### src/rtl/rf_wb_arbiter.sv
// -----------------------------------------------------------------------------
// rf_wb_arbiter
//   Shares the single write port of the register file between NumReq writeback
//   requesters using round-robin arbitration. The granted request is staged in
//   a register that drives the register file write port one cycle after the
//   handshake. The staged write is forwarded to both read ports so that a
//   reader never sees stale data while the write is in flight.
//
//   Optional feature macro: ZERO_REG_PROTECT_EN
//     defined   : address 0 is hard-wired to zero. Requests to it handshake but
//                 are dropped, and reads of it return 0.
//     undefined : address 0 is an ordinary register.
//
// Ports
//   clk        in   system clock
//   rst        in   synchronous active-high reset
//   req_valid  in   [NumReq]              per-requester write request
//   req_addr   in   [NumReq*IndexWidth]   packed destination addresses
//   req_data   in   [NumReq*DataWidth]    packed write data
//   req_ready  out  [NumReq]              one-hot grant (combinational)
//   wr_en      out                        register file write enable
//   wr_addr    out  [IndexWidth]          register file write address
//   wr_data    out  [DataWidth]           register file write data
//   rd_addr1   in   [IndexWidth]          read address 1
//   rd_addr2   in   [IndexWidth]          read address 2
//   rf_rdata1  in   [DataWidth]           register file read data 1
//   rf_rdata2  in   [DataWidth]           register file read data 2
//   rd_data1   out  [DataWidth]           forwarded read data 1
//   rd_data2   out  [DataWidth]           forwarded read data 2
//   wr_count   out  [16]                  committed write count, saturating
// -----------------------------------------------------------------------------
module rf_wb_arbiter #(
  parameter int DataWidth  = 64,
  parameter int NumRegs    = 32,
  parameter int IndexWidth = $clog2(NumRegs),
  parameter int NumReq     = 3
) (
  input  logic                         clk,
  input  logic                         rst,
  input  logic [NumReq-1:0]            req_valid,
  input  logic [NumReq*IndexWidth-1:0] req_addr,
  input  logic [NumReq*DataWidth-1:0]  req_data,
  output logic [NumReq-1:0]            req_ready,
  output logic                         wr_en,
  output logic [IndexWidth-1:0]        wr_addr,
  output logic [DataWidth-1:0]         wr_data,
  input  logic [IndexWidth-1:0]        rd_addr1,
  input  logic [IndexWidth-1:0]        rd_addr2,
  input  logic [DataWidth-1:0]         rf_rdata1,
  input  logic [DataWidth-1:0]         rf_rdata2,
  output logic [DataWidth-1:0]         rd_data1,
  output logic [DataWidth-1:0]         rd_data2,
  output logic [15:0]                  wr_count
);

  localparam int PtrWidth = (NumReq > 1) ? $clog2(NumReq) : 1;

  logic [PtrWidth-1:0]   rr_ptr_r;
  logic                  wr_en_r;
  logic [IndexWidth-1:0] wr_addr_r;
  logic [DataWidth-1:0]  wr_data_r;
  logic [15:0]           wr_count_r;

  logic                  found_s;
  logic [PtrWidth-1:0]   gnt_idx_s;
  logic [PtrWidth:0]     sum_s;
  logic [PtrWidth-1:0]   idx_s;
  logic [NumReq-1:0]     ready_s;
  logic [IndexWidth-1:0] sel_addr_s;
  logic [DataWidth-1:0]  sel_data_s;
  logic                  do_write_s;
  logic [PtrWidth-1:0]   next_ptr_s;
  logic [DataWidth-1:0]  rd_data1_s;
  logic [DataWidth-1:0]  rd_data2_s;

  // Round-robin search: first valid index at or after rr_ptr, wrapping.
  always_comb begin
    found_s   = 1'b0;
    gnt_idx_s = '0;
    sum_s     = '0;
    idx_s     = '0;
    for (int k = 0; k < NumReq; k++) begin
      sum_s = {1'b0, rr_ptr_r} + (PtrWidth+1)'(k);
      if (sum_s >= (PtrWidth+1)'(NumReq)) begin
        sum_s = sum_s - (PtrWidth+1)'(NumReq);
      end else begin
        sum_s = sum_s;
      end
      idx_s = sum_s[PtrWidth-1:0];
      if (!found_s && req_valid[idx_s]) begin
        found_s   = 1'b1;
        gnt_idx_s = idx_s;
      end else begin
        found_s   = found_s;
      end
    end
  end

  // One-hot grant, suppressed during reset; selects the winner's payload.
  always_comb begin
    ready_s    = '0;
    sel_addr_s = req_addr[gnt_idx_s*IndexWidth +: IndexWidth];
    sel_data_s = req_data[gnt_idx_s*DataWidth +: DataWidth];
    if (found_s && !rst) begin
      ready_s[gnt_idx_s] = 1'b1;
    end else begin
      ready_s = '0;
    end
  end

  // Decide whether the grant turns into a register file write.
  always_comb begin
    do_write_s = 1'b0;
    if (found_s && !rst) begin
`ifdef ZERO_REG_PROTECT_EN
      // Register 0 is constant zero: the handshake completes but is dropped.
      do_write_s = (sel_addr_s != {IndexWidth{1'b0}});
`else
      do_write_s = 1'b1;
`endif
    end else begin
      do_write_s = 1'b0;
    end
  end

  // Pointer moves one past the granted requester, wrapping to 0.
  always_comb begin
    next_ptr_s = rr_ptr_r;
    if (gnt_idx_s == PtrWidth'(NumReq - 1)) begin
      next_ptr_s = '0;
    end else begin
      next_ptr_s = gnt_idx_s + PtrWidth'(1);
    end
  end

  // Arbiter pointer, staged write and committed-write counter.
  always_ff @(posedge clk) begin
    if (rst) begin
      rr_ptr_r   <= '0;
      wr_en_r    <= 1'b0;
      wr_addr_r  <= '0;
      wr_data_r  <= '0;
      wr_count_r <= 16'h0000;
    end else begin
      if (found_s) begin
        rr_ptr_r <= next_ptr_s;
      end
      wr_en_r <= do_write_s;
      if (do_write_s) begin
        wr_addr_r <= sel_addr_s;
        wr_data_r <= sel_data_s;
      end
      // Counter saturates instead of wrapping.
      if (wr_en_r && (wr_count_r != 16'hFFFF)) begin
        wr_count_r <= wr_count_r + 16'h0001;
      end
    end
  end

  // Read-port forwarding of the in-flight write.
  always_comb begin
    rd_data1_s = rf_rdata1;
    rd_data2_s = rf_rdata2;
    if (wr_en_r && (rd_addr1 == wr_addr_r)) begin
      rd_data1_s = wr_data_r;
    end else begin
      rd_data1_s = rf_rdata1;
    end
    if (wr_en_r && (rd_addr2 == wr_addr_r)) begin
      rd_data2_s = wr_data_r;
    end else begin
      rd_data2_s = rf_rdata2;
    end
`ifdef ZERO_REG_PROTECT_EN
    if (rd_addr1 == {IndexWidth{1'b0}}) begin
      rd_data1_s = '0;
    end else begin
      rd_data1_s = rd_data1_s;
    end
    if (rd_addr2 == {IndexWidth{1'b0}}) begin
      rd_data2_s = '0;
    end else begin
      rd_data2_s = rd_data2_s;
    end
`endif
  end

  assign req_ready = ready_s;
  assign wr_en     = wr_en_r;
  assign wr_addr   = wr_addr_r;
  assign wr_data   = wr_data_r;
  assign wr_count  = wr_count_r;
  assign rd_data1  = rd_data1_s;
  assign rd_data2  = rd_data2_s;

endmodule
### config.mk
export PLATFORM = asap7
export DESIGN_NAME = rf_wb_arbiter
export DESIGN_NICKNAME = d
export VERILOG_FILES = /design/src/rtl/rf_wb_arbiter.sv
export SDC_FILE = /design/constraint.sdc
export NUM_CORES = 1
export LEC_CHECK = 0
export BUFFER_PORTS_ARGS = -buffer_cell BUFx2_ASAP7_75t_R
export CAP_MARGIN = 20
export CELL_PAD_IN_SITES_DETAIL_PLACEMENT = 0
export CELL_PAD_IN_SITES_GLOBAL_PLACEMENT = 1
export CORE_MARGIN = 1
export CORE_UTILIZATION = 30
export CORNER = BC
export DETAILED_ROUTE_END_ITERATION = 6
export HOLD_SLACK_MARGIN = 15.0
export MAX_ROUTING_LAYER = M5
export PLACE_DENSITY_LB_ADDON = 0.1
export SLEW_MARGIN = 20
export SYNTH_ARGS = -nofsm -noshare
export SYNTH_HDL_FRONTEND = slang
export SYNTH_SLANG_ARGS = --single-unit
### constraint.sdc
# times in ps, capacitances in fF
create_clock -name clk -period 270 [get_ports clk]
set_input_delay 0 -clock clk [delete_from_list [all_inputs] [get_ports clk]]
set_output_delay 0 -clock clk [all_outputs]
set_load 5 [all_outputs]
==> results of run 1 <==
==> repair_timing <==
| item | in CTS | in global routing |
|---|---|---|
| pin swaps | 8 | 9 |
| hold buffers | 318 | 247 |
| gates resized for setup | 109 | 68 |
| gates cloned | 16 | 3 |
| endpoints found under the hold margin | 73 | 62 |
| setup buffers | 16 | 2 |
| setup endpoints to repair | 116 | 123 |
==> where the power goes <==
group	switching, mW	internal [mW]
Sequential	0.0821	0.559
Clock	0.202	0.216
Combinational	0.486	0.586
==> cells by family after synthesis <==
family	Yosys count
xor+xnor	11
fa+ha+maj	1
buf+inv	180
flops	88
simple gates	250
compound gates	363
==> how the worst max path moves through the flow <==
stage | to | slack [ps] | depth (start not counted)
2_1_floorplan | wr_count[11]$_SDFFE_PP0P_ | 58 | 5
3_3_place_gp | rd_data2[17] | 38 | 7
3_5_place_dp | rd_data2[1] | 38 | 7
4_1_cts | rd_data2[59] | -7 | 7
5_1_grt | rd_data2[59] | -15 | 7
6_report | rd_data2[47] | -6 | 8
==> tightest hold or removal path, cell delays in order <==
cell    delay, ps
BUFx2          10
AND2x2         13
AO21x1         12
BUFx2          12
AO22x1         13
BUFx2          12
BUFx2          12
==> synth_stat cells <==
cell,instances,share of area (%)
AO21x1,204,18
NOR2x1,133,12
INVx1,95,4.2
DFFHQNx1,88,26
BUFx2,84,6.3
AND2x2,77,6.9
AO22x1,70,9.4
AO32x1,69,8.2
XNOR2x2,11,1.8
OAI21x1,7,0.83
AND3x1,6,0.54
OA211x2,6,0.72
OR4x1,6,0.63
NAND2x1,5,0.45
OR2x2,5,0.45
OR3x1,5,0.45
OR4x2,5,0.60
AOI21x1,3,0.36
OR3x4,3,0.40
AND3x2,2,0.21
NOR3x1,2,0.33
OA21x2,2,0.21
AO221x1,1,0.15
BUFx3,1,0.089
MAJx2,1,0.13
OA222x2,1,0.18
OR2x4,1,0.12
==> state kept, by name, indices dropped and copies added (netlist names) <==
signal,count
wr_data,64
wr_count,16
wr_addr,5
rr_ptr_r,2
wr_en,1
==> through the flow <==
step | std cells | power, mW
after floorplan | 893 | 1.11
after global placement | 1531 | 1.39
after detailed placement | 1531 | 1.39
after CTS | 1896 | 1.98
after global routing | 2146 | 2.19
final | 2146 | 2.13
==> layout make-up <==
| cell class | count | share of cell area [%] |
|---|---|---|
| clock buffer | 13 | 1.09 |
| multi-input combinational | 630 | 34.0 |
| sequential | 88 | 13.3 |
| clock inverter | 3 | 0.257 |
| tap | 132 | 2.00 |
| inverter | 95 | 2.16 |
| timing repair buffer | 1185 | 47.2 |
==> per-layer routing <==
layer	vias to the layer above	share of wire, %	track usage (%)
M1	5367	-	-
M2	6963	35	30.3
M3	1255	43	25.5
M4	365	13	5.94
M5	0	8.7	7.81
M6	0	0	-
M7	-	0	-
==> out/qor.csv, run 1 <==
stage,metric,value,unit
clock_tree,htree_levels,3,
route,vias,13950,
global_route,grt_first_pass_wirelength,6970,microns
synth,synth_compound_area_share,38.3,%
critical_path,cpMaxStageDelayCell,DFFHQNx1,
floorplan,die_w,20.1,microns
route,dr_wl_m4,673,microns
critical_path,crit_path_start,wr_addr[2]$_SDFFE_PP0P_,
timing,fin_skew,4.18,ps
cells_and_area,layout_common_cells,"1059 x BUFx2, 204 x AO21x1, 98 x BUFx3, 95 x INVx1, 88 x DFFHQNx1",
route,vias_per_cell,6.50,
synth,synth-seq-area-share,26.2,%
global_route,grt_max_degree,85,
route,drc,0,
cells_and_area,utilization,60.1,%
cells_and_area,nNetsFinal,2359,
timing,fin_ws,-6.39,ps
synth,synth_comb_area_leader,compound AO/OA/AOI/OAI gates,
cells_and_area,seq_area,25.7,sq um
critical_path,r2r_end,wr_data[50]$_SDFFE_PP0P_,
route,drt-initial-drc-count,251,
clock_tree,clockBufferDepth,2,
timing,fin_hold_ws,20.1,ps
floorplan,die_h,20.1,microns
power_and_ir_drop,powerDensity,11100,nW/um^2
synth,yosysWarnings,1,
floorplan,io_pins,567,
placed_design,gp_congestion,0.682,
critical_path,required,270,ps
min_path,min_path_type,in -> reg,
route,wl_m2,1770,microns
critical_path,reg2regPathDepth,9,
critical_path,cp.arrival,276,ps
clock_tree,clk_pin_slew_worst_paths,23,ps
placed_design,place_ws,37.7,ps
floorplan,rows,66,
timing,final.min_clock_period,276,ps
timing,relSlewSlack,42.7,%
route,avgRoutedWirePerCell,2.38,microns
synth,netlist_area,97.8,sq um
power_and_ir_drop,ir_drop,3.23,mV
power_and_ir_drop,p_leak,118,nW
clock_tree,tritoncts,built,
cells_and_area,mostFrequentLayoutCell,BUFx2,
clock_tree,numCtsBuffers,9,
timing,fin_crit_sh,102,%
run,maxCapViolations,0,
min_path,min-delay-start,req_data[119],
floorplan,die_area,402,sq um
global_route,track_usage,18.3,%
critical_path,crit_path_max_fanout,6,
critical_path,crit_family,simple AND/OR/NAND/NOR gates,
outcome,status,finished with violations,
cells_and_area,final_cell_area,193,sq um
floorplan,start_util,30.5,%
timing,tightest_slew,183,ps
global_route,gr-total-overflow,0,
clock_tree,cts_sinks,88,
clock_tree,insertion_delay,52,ps
timing,drv_slew,0,
global_route,grt_pass1_vias,11816,
critical_path,startpoint_type,flip-flop,
critical_path,r2r-start,rr_ptr_r[0]$_SDFFE_PP0P_,
critical_path,rrSetupSlack,19,ps
timing,setup_tns,-95.4,ps
synth,yosys.area_share.xor_xnor,1.80,%
timing,fmax,3620,MHz
synth,postSynthAreaPerCell,0.110,sq um
placed_design,place_hpwl,3570,microns
timing,setup_violations,47,
cells_and_area,num_antenna_cells,0,
floorplan,core_area,320,sq um
route,firstDrtPassIters,4,
cells_and_area,area_delta_synth_final,97.0,%
outcome,violations,negative setup slack,
synth,ys_types,27,
clock_tree,cts_root_buf,BUFx4,
placed_design,placed_area,139,sq um
min_path,hold-path-cell-count,7,
route,drtAntennaViolNets,0,
synth,synth_nets,1243,
placed_design,io_buffer_count,566,
synth,synthAdderAreaFrac,0.134,%
critical_path,critical_path_class,reg -> out,
synth,yosys.area_share.simple,22.9,%
critical_path,cp_cell_sequence,XNOR2x2 > OR4x2 > OR3x2 > BUFx6f > BUFx12f > NOR2x1 > AO21x1 > BUFx3,
critical_path,endpoint_kind,output port,
critical_path,critPathMaxStageDelay,45,ps
cells_and_area,nFillCells,1916,
timing,rsz0062_at_grt,true,
route,drt-total-wl,5110,microns
critical_path,path_buf_inv,3,
min_path,min_to,wr_data[55]$_SDFFE_PP0P_,
route,wl_m3,2220,microns
timing,finalHoldViolCount,0,
cells_and_area,drive_above_1_share,68.2,%
synth,synth-seq-cells,88,
synth,synth_cells,893,
cells_and_area,multiInputGateArea,65.5,sq um
Note: power is estimated with default switching activity, not from simulation.
==> run 2, diff against run 1 <==
--- a/config.mk
+++ b/config.mk
@@ -18,2 +18,3 @@
 export PLACE_DENSITY_LB_ADDON = 0.1
+export SKIP_LAST_GASP = 1
 export SLEW_MARGIN = 20
==> constraint.sdc (replaced) <==
# times in ps, capacitances in fF
create_clock -name clk -period 270 [get_ports clk]
set_input_delay 54 -clock clk [delete_from_list [all_inputs] [get_ports clk]]
set_output_delay 54 -clock clk [all_outputs]
set_load 5 [all_outputs]
==> out/qor.csv, run 2 (synthesis results as in run 1) <==
stage,metric,value,unit,change
route,vias,11383,,-18%
global_route,gr-total-overflow,0,,unchanged
floorplan,start_util,30.5,%,unchanged
critical_path,cp_cell_sequence,XNOR2x2 > OR4x2 > OR3x4 > BUFx6f > BUFx6f > NOR2x1 > AO21x1 > BUFx3,,
critical_path,critPathMaxStageDelay,45,ps,about the same
clock_tree,tritoncts,built,,
clock_tree,htree_levels,3,,unchanged
clock_tree,clockBufferDepth,2,,unchanged
global_route,grt.busiest_layer,M2,,
critical_path,rrSetupSlack,40,ps,+20 ps
critical_path,critical_path_class,reg -> out,,
cells_and_area,nNetsFinal,1806,,-23%
floorplan,rows,66,,unchanged
min_path,min_path_type,in -> reg,,
cells_and_area,layout_common_cells,"470 x BUFx2, 203 x AO21x1, 121 x BUFx3, 95 x INVx1, 86 x DFFHQNx1",,
timing,fin_skew,3.71,ps,-0.474 ps
route,drt-initial-drc-count,186,,-26%
critical_path,cp.arrival,279,ps,+3 ps
global_route,grt_pass1_vias,10269,,-13%
critical_path,crit_path_max_fanout,6,,unchanged
placed_design,gp_congestion,0.669,,-1.9%
cells_and_area,mostFrequentLayoutCell,BUFx2,,
timing,drv_slew,0,,unchanged
cells_and_area,area_delta_synth_final,59.2,%,
clock_tree,clk_pin_slew_worst_paths,24,ps,about the same
timing,finalHoldViolCount,0,,unchanged
placed_design,place_ws,-25.4,ps,-63.0 ps
floorplan,die_w,20.1,microns,unchanged
global_route,grt_use_m4,6.07,%,+0.13 points
route,avgRoutedWirePerCell,2.96,microns,+24%
critical_path,cpMaxStageDelayCell,DFFHQNx1,,
placed_design,place_hpwl,3580,microns,+0.13%
cells_and_area,nFillCells,1806,,-5.7%
global_route,track_usage,17.6,%,-0.70 points
timing,fin_ws,-63.2,ps,-56.8 ps
critical_path,endpoint_kind,output port,,
floorplan,die_h,20.1,microns,unchanged
critical_path,path_common_cell,BUFx6f,,
clock_tree,insertion_delay,52,ps,about the same
global_route,use_m3,23.0,%,-2.5 points
clock_tree,cts_root_buf,BUFx4,,
min_path,hold-path-cell-count,3,,-4
route,firstDrtPassIters,3,,-1
outcome,violations,negative setup slack,,
timing,relSlewSlack,55.9,%,+13 points
power_and_ir_drop,powerDensity,12000,nW/um^2,+8.1%
power_and_ir_drop,p_leak,98.5,nW,-16%
clock_tree,cts_sinks,88,,unchanged
cells_and_area,num_antenna_cells,0,,unchanged
floorplan,io_pins,567,,unchanged
timing,fin_crit_sh,123,%,+21 points
route,drtAntennaViolNets,0,,unchanged
global_route,grt_first_pass_wirelength,6590,microns,-5.5%
global_route,grt_max_degree,70,,-18%
timing,setup_tns,-7126,ps,-7031 ps
timing,final.min_clock_period,333,ps,+56.8 ps
route,vias_per_cell,7.15,,+9.9%
floorplan,die_area,402,sq um,unchanged
cells_and_area,largest_reg_flops,64,,unchanged
min_path,min-delay-start,req_addr[2],,
critical_path,reg2regPathDepth,6,,-3
cells_and_area,drive_above_1_share,57.6,%,-11 points
run,maxCapViolations,0,,unchanged
timing,fmax,3000,MHz,-17%
clock_tree,numCtsBuffers,9,,unchanged
global_route,gr-usage-m2,29.9,%,-0.37 points
outcome,status,finished with violations,,
critical_path,r2r-start,rr_ptr_r[1]$_SDFFE_PP0P_,,
critical_path,required,216,ps,-54 ps
power_and_ir_drop,ir_drop,4.09,mV,+26%
timing,rsz0062_at_grt,true,,
min_path,min_to,wr_addr[2]$_SDFFE_PP0P_,,
critical_path,r2r_end,wr_data[11]$_SDFFE_PP0P_,,
placed_design,io_buffer_count,566,,unchanged
route,drc,0,,unchanged
floorplan,core_area,320,sq um,unchanged
critical_path,startpoint_type,flip-flop,,
route,drt-total-wl,4710,microns,-7.7%
timing,setup_violations,128,,+170%
timing,tightest_slew,141,ps,-42.2 ps
[run 2: worst max-delay path: cells and delay by family (launching register included)]
| kind | cells | cell delay [ps] |
|---|---|---|
| compound gates | 1 | 13 |
| xor+xnor | 1 | 27 |
| simple gates | 3 | 81 |
| buf+inv | 3 | 55 |
| flops | 1 | 45 |
[run 2: power by group]
part / internal [mW] / switching [mW] / leakage [nW] / total, mW
clock network: 0.197 / 0.217 / 2.08 / 0.414
registers: 0.559 / 0.0844 / 14.2 / 0.644
logic: 0.387 / 0.417 / 82.2 / 0.804
[run 2: worst max path at each step]
stage / start / cells past startpoint / to
after floorplan: rd_addr2[0] / 7 / rd_data2[10]
after global placement: rd_addr2[0] / 8 / rd_data2[47]
after detailed placement: rd_addr2[0] / 8 / rd_data2[1]
after CTS: wr_addr[0]$_SDFFE_PP0P_ / 7 / rd_data2[5]
after global routing: wr_addr[3]$_SDFFE_PP0P_ / 8 / rd_data2[30]
final: wr_addr[3]$_SDFFE_PP0P_ / 8 / rd_data2[30]
[run 2: layout make-up]
type	count	area (sq um)	share of cell area [%]
Clock buffer	11	1.79	1.15
Clock inverter	5	1.21	0.777
Inverter	95	4.16	2.67
Multi-Input combinational cell	629	66.5	42.7
Sequential cell	88	25.7	16.5
Tap cell	132	3.85	2.47
Timing Repair Buffer	633	52.6	33.8
[run 2: metal layers]
layer	routed length [microns]	vias to the layer above	share of wire, %
M5	495	0	11
M1	-	4257	-
M4	558	363	12
M3	1880	980	40
M6	0	0	0
M2	1780	5783	38
M7	0	-	0
[run 2: repair_timing]
action / CTS / global route
cloned: 19 / 2
setup endpoints to repair: 130 / 130
hold buffers: 1 / 0
resized for setup: 194 / 31
endpoints found under the hold margin: 3 / 0
setup buffers: 7 / 6
pin swaps: 8 / 5
[run 2: through the flow]
| stage | hold slack [ps] | cell area [sq um] | utilization (%) | total power, mW | instances |
|---|---|---|---|---|---|
| global route | 22.4 | 156 | 48.6 | 1.91 | 1593 |
| detailed placement | 44.1 | 141 | 44.0 | 1.40 | 1542 |
| floorplan | 42.2 | 97.8 | - | 1.11 | 893 |
| CTS | 23.2 | 154 | 48.0 | 1.86 | 1585 |
| finish | 25.4 | 156 | 48.6 | 1.86 | 1593 |
| global placement | 44.6 | 141 | 44.0 | 1.40 | 1542 |
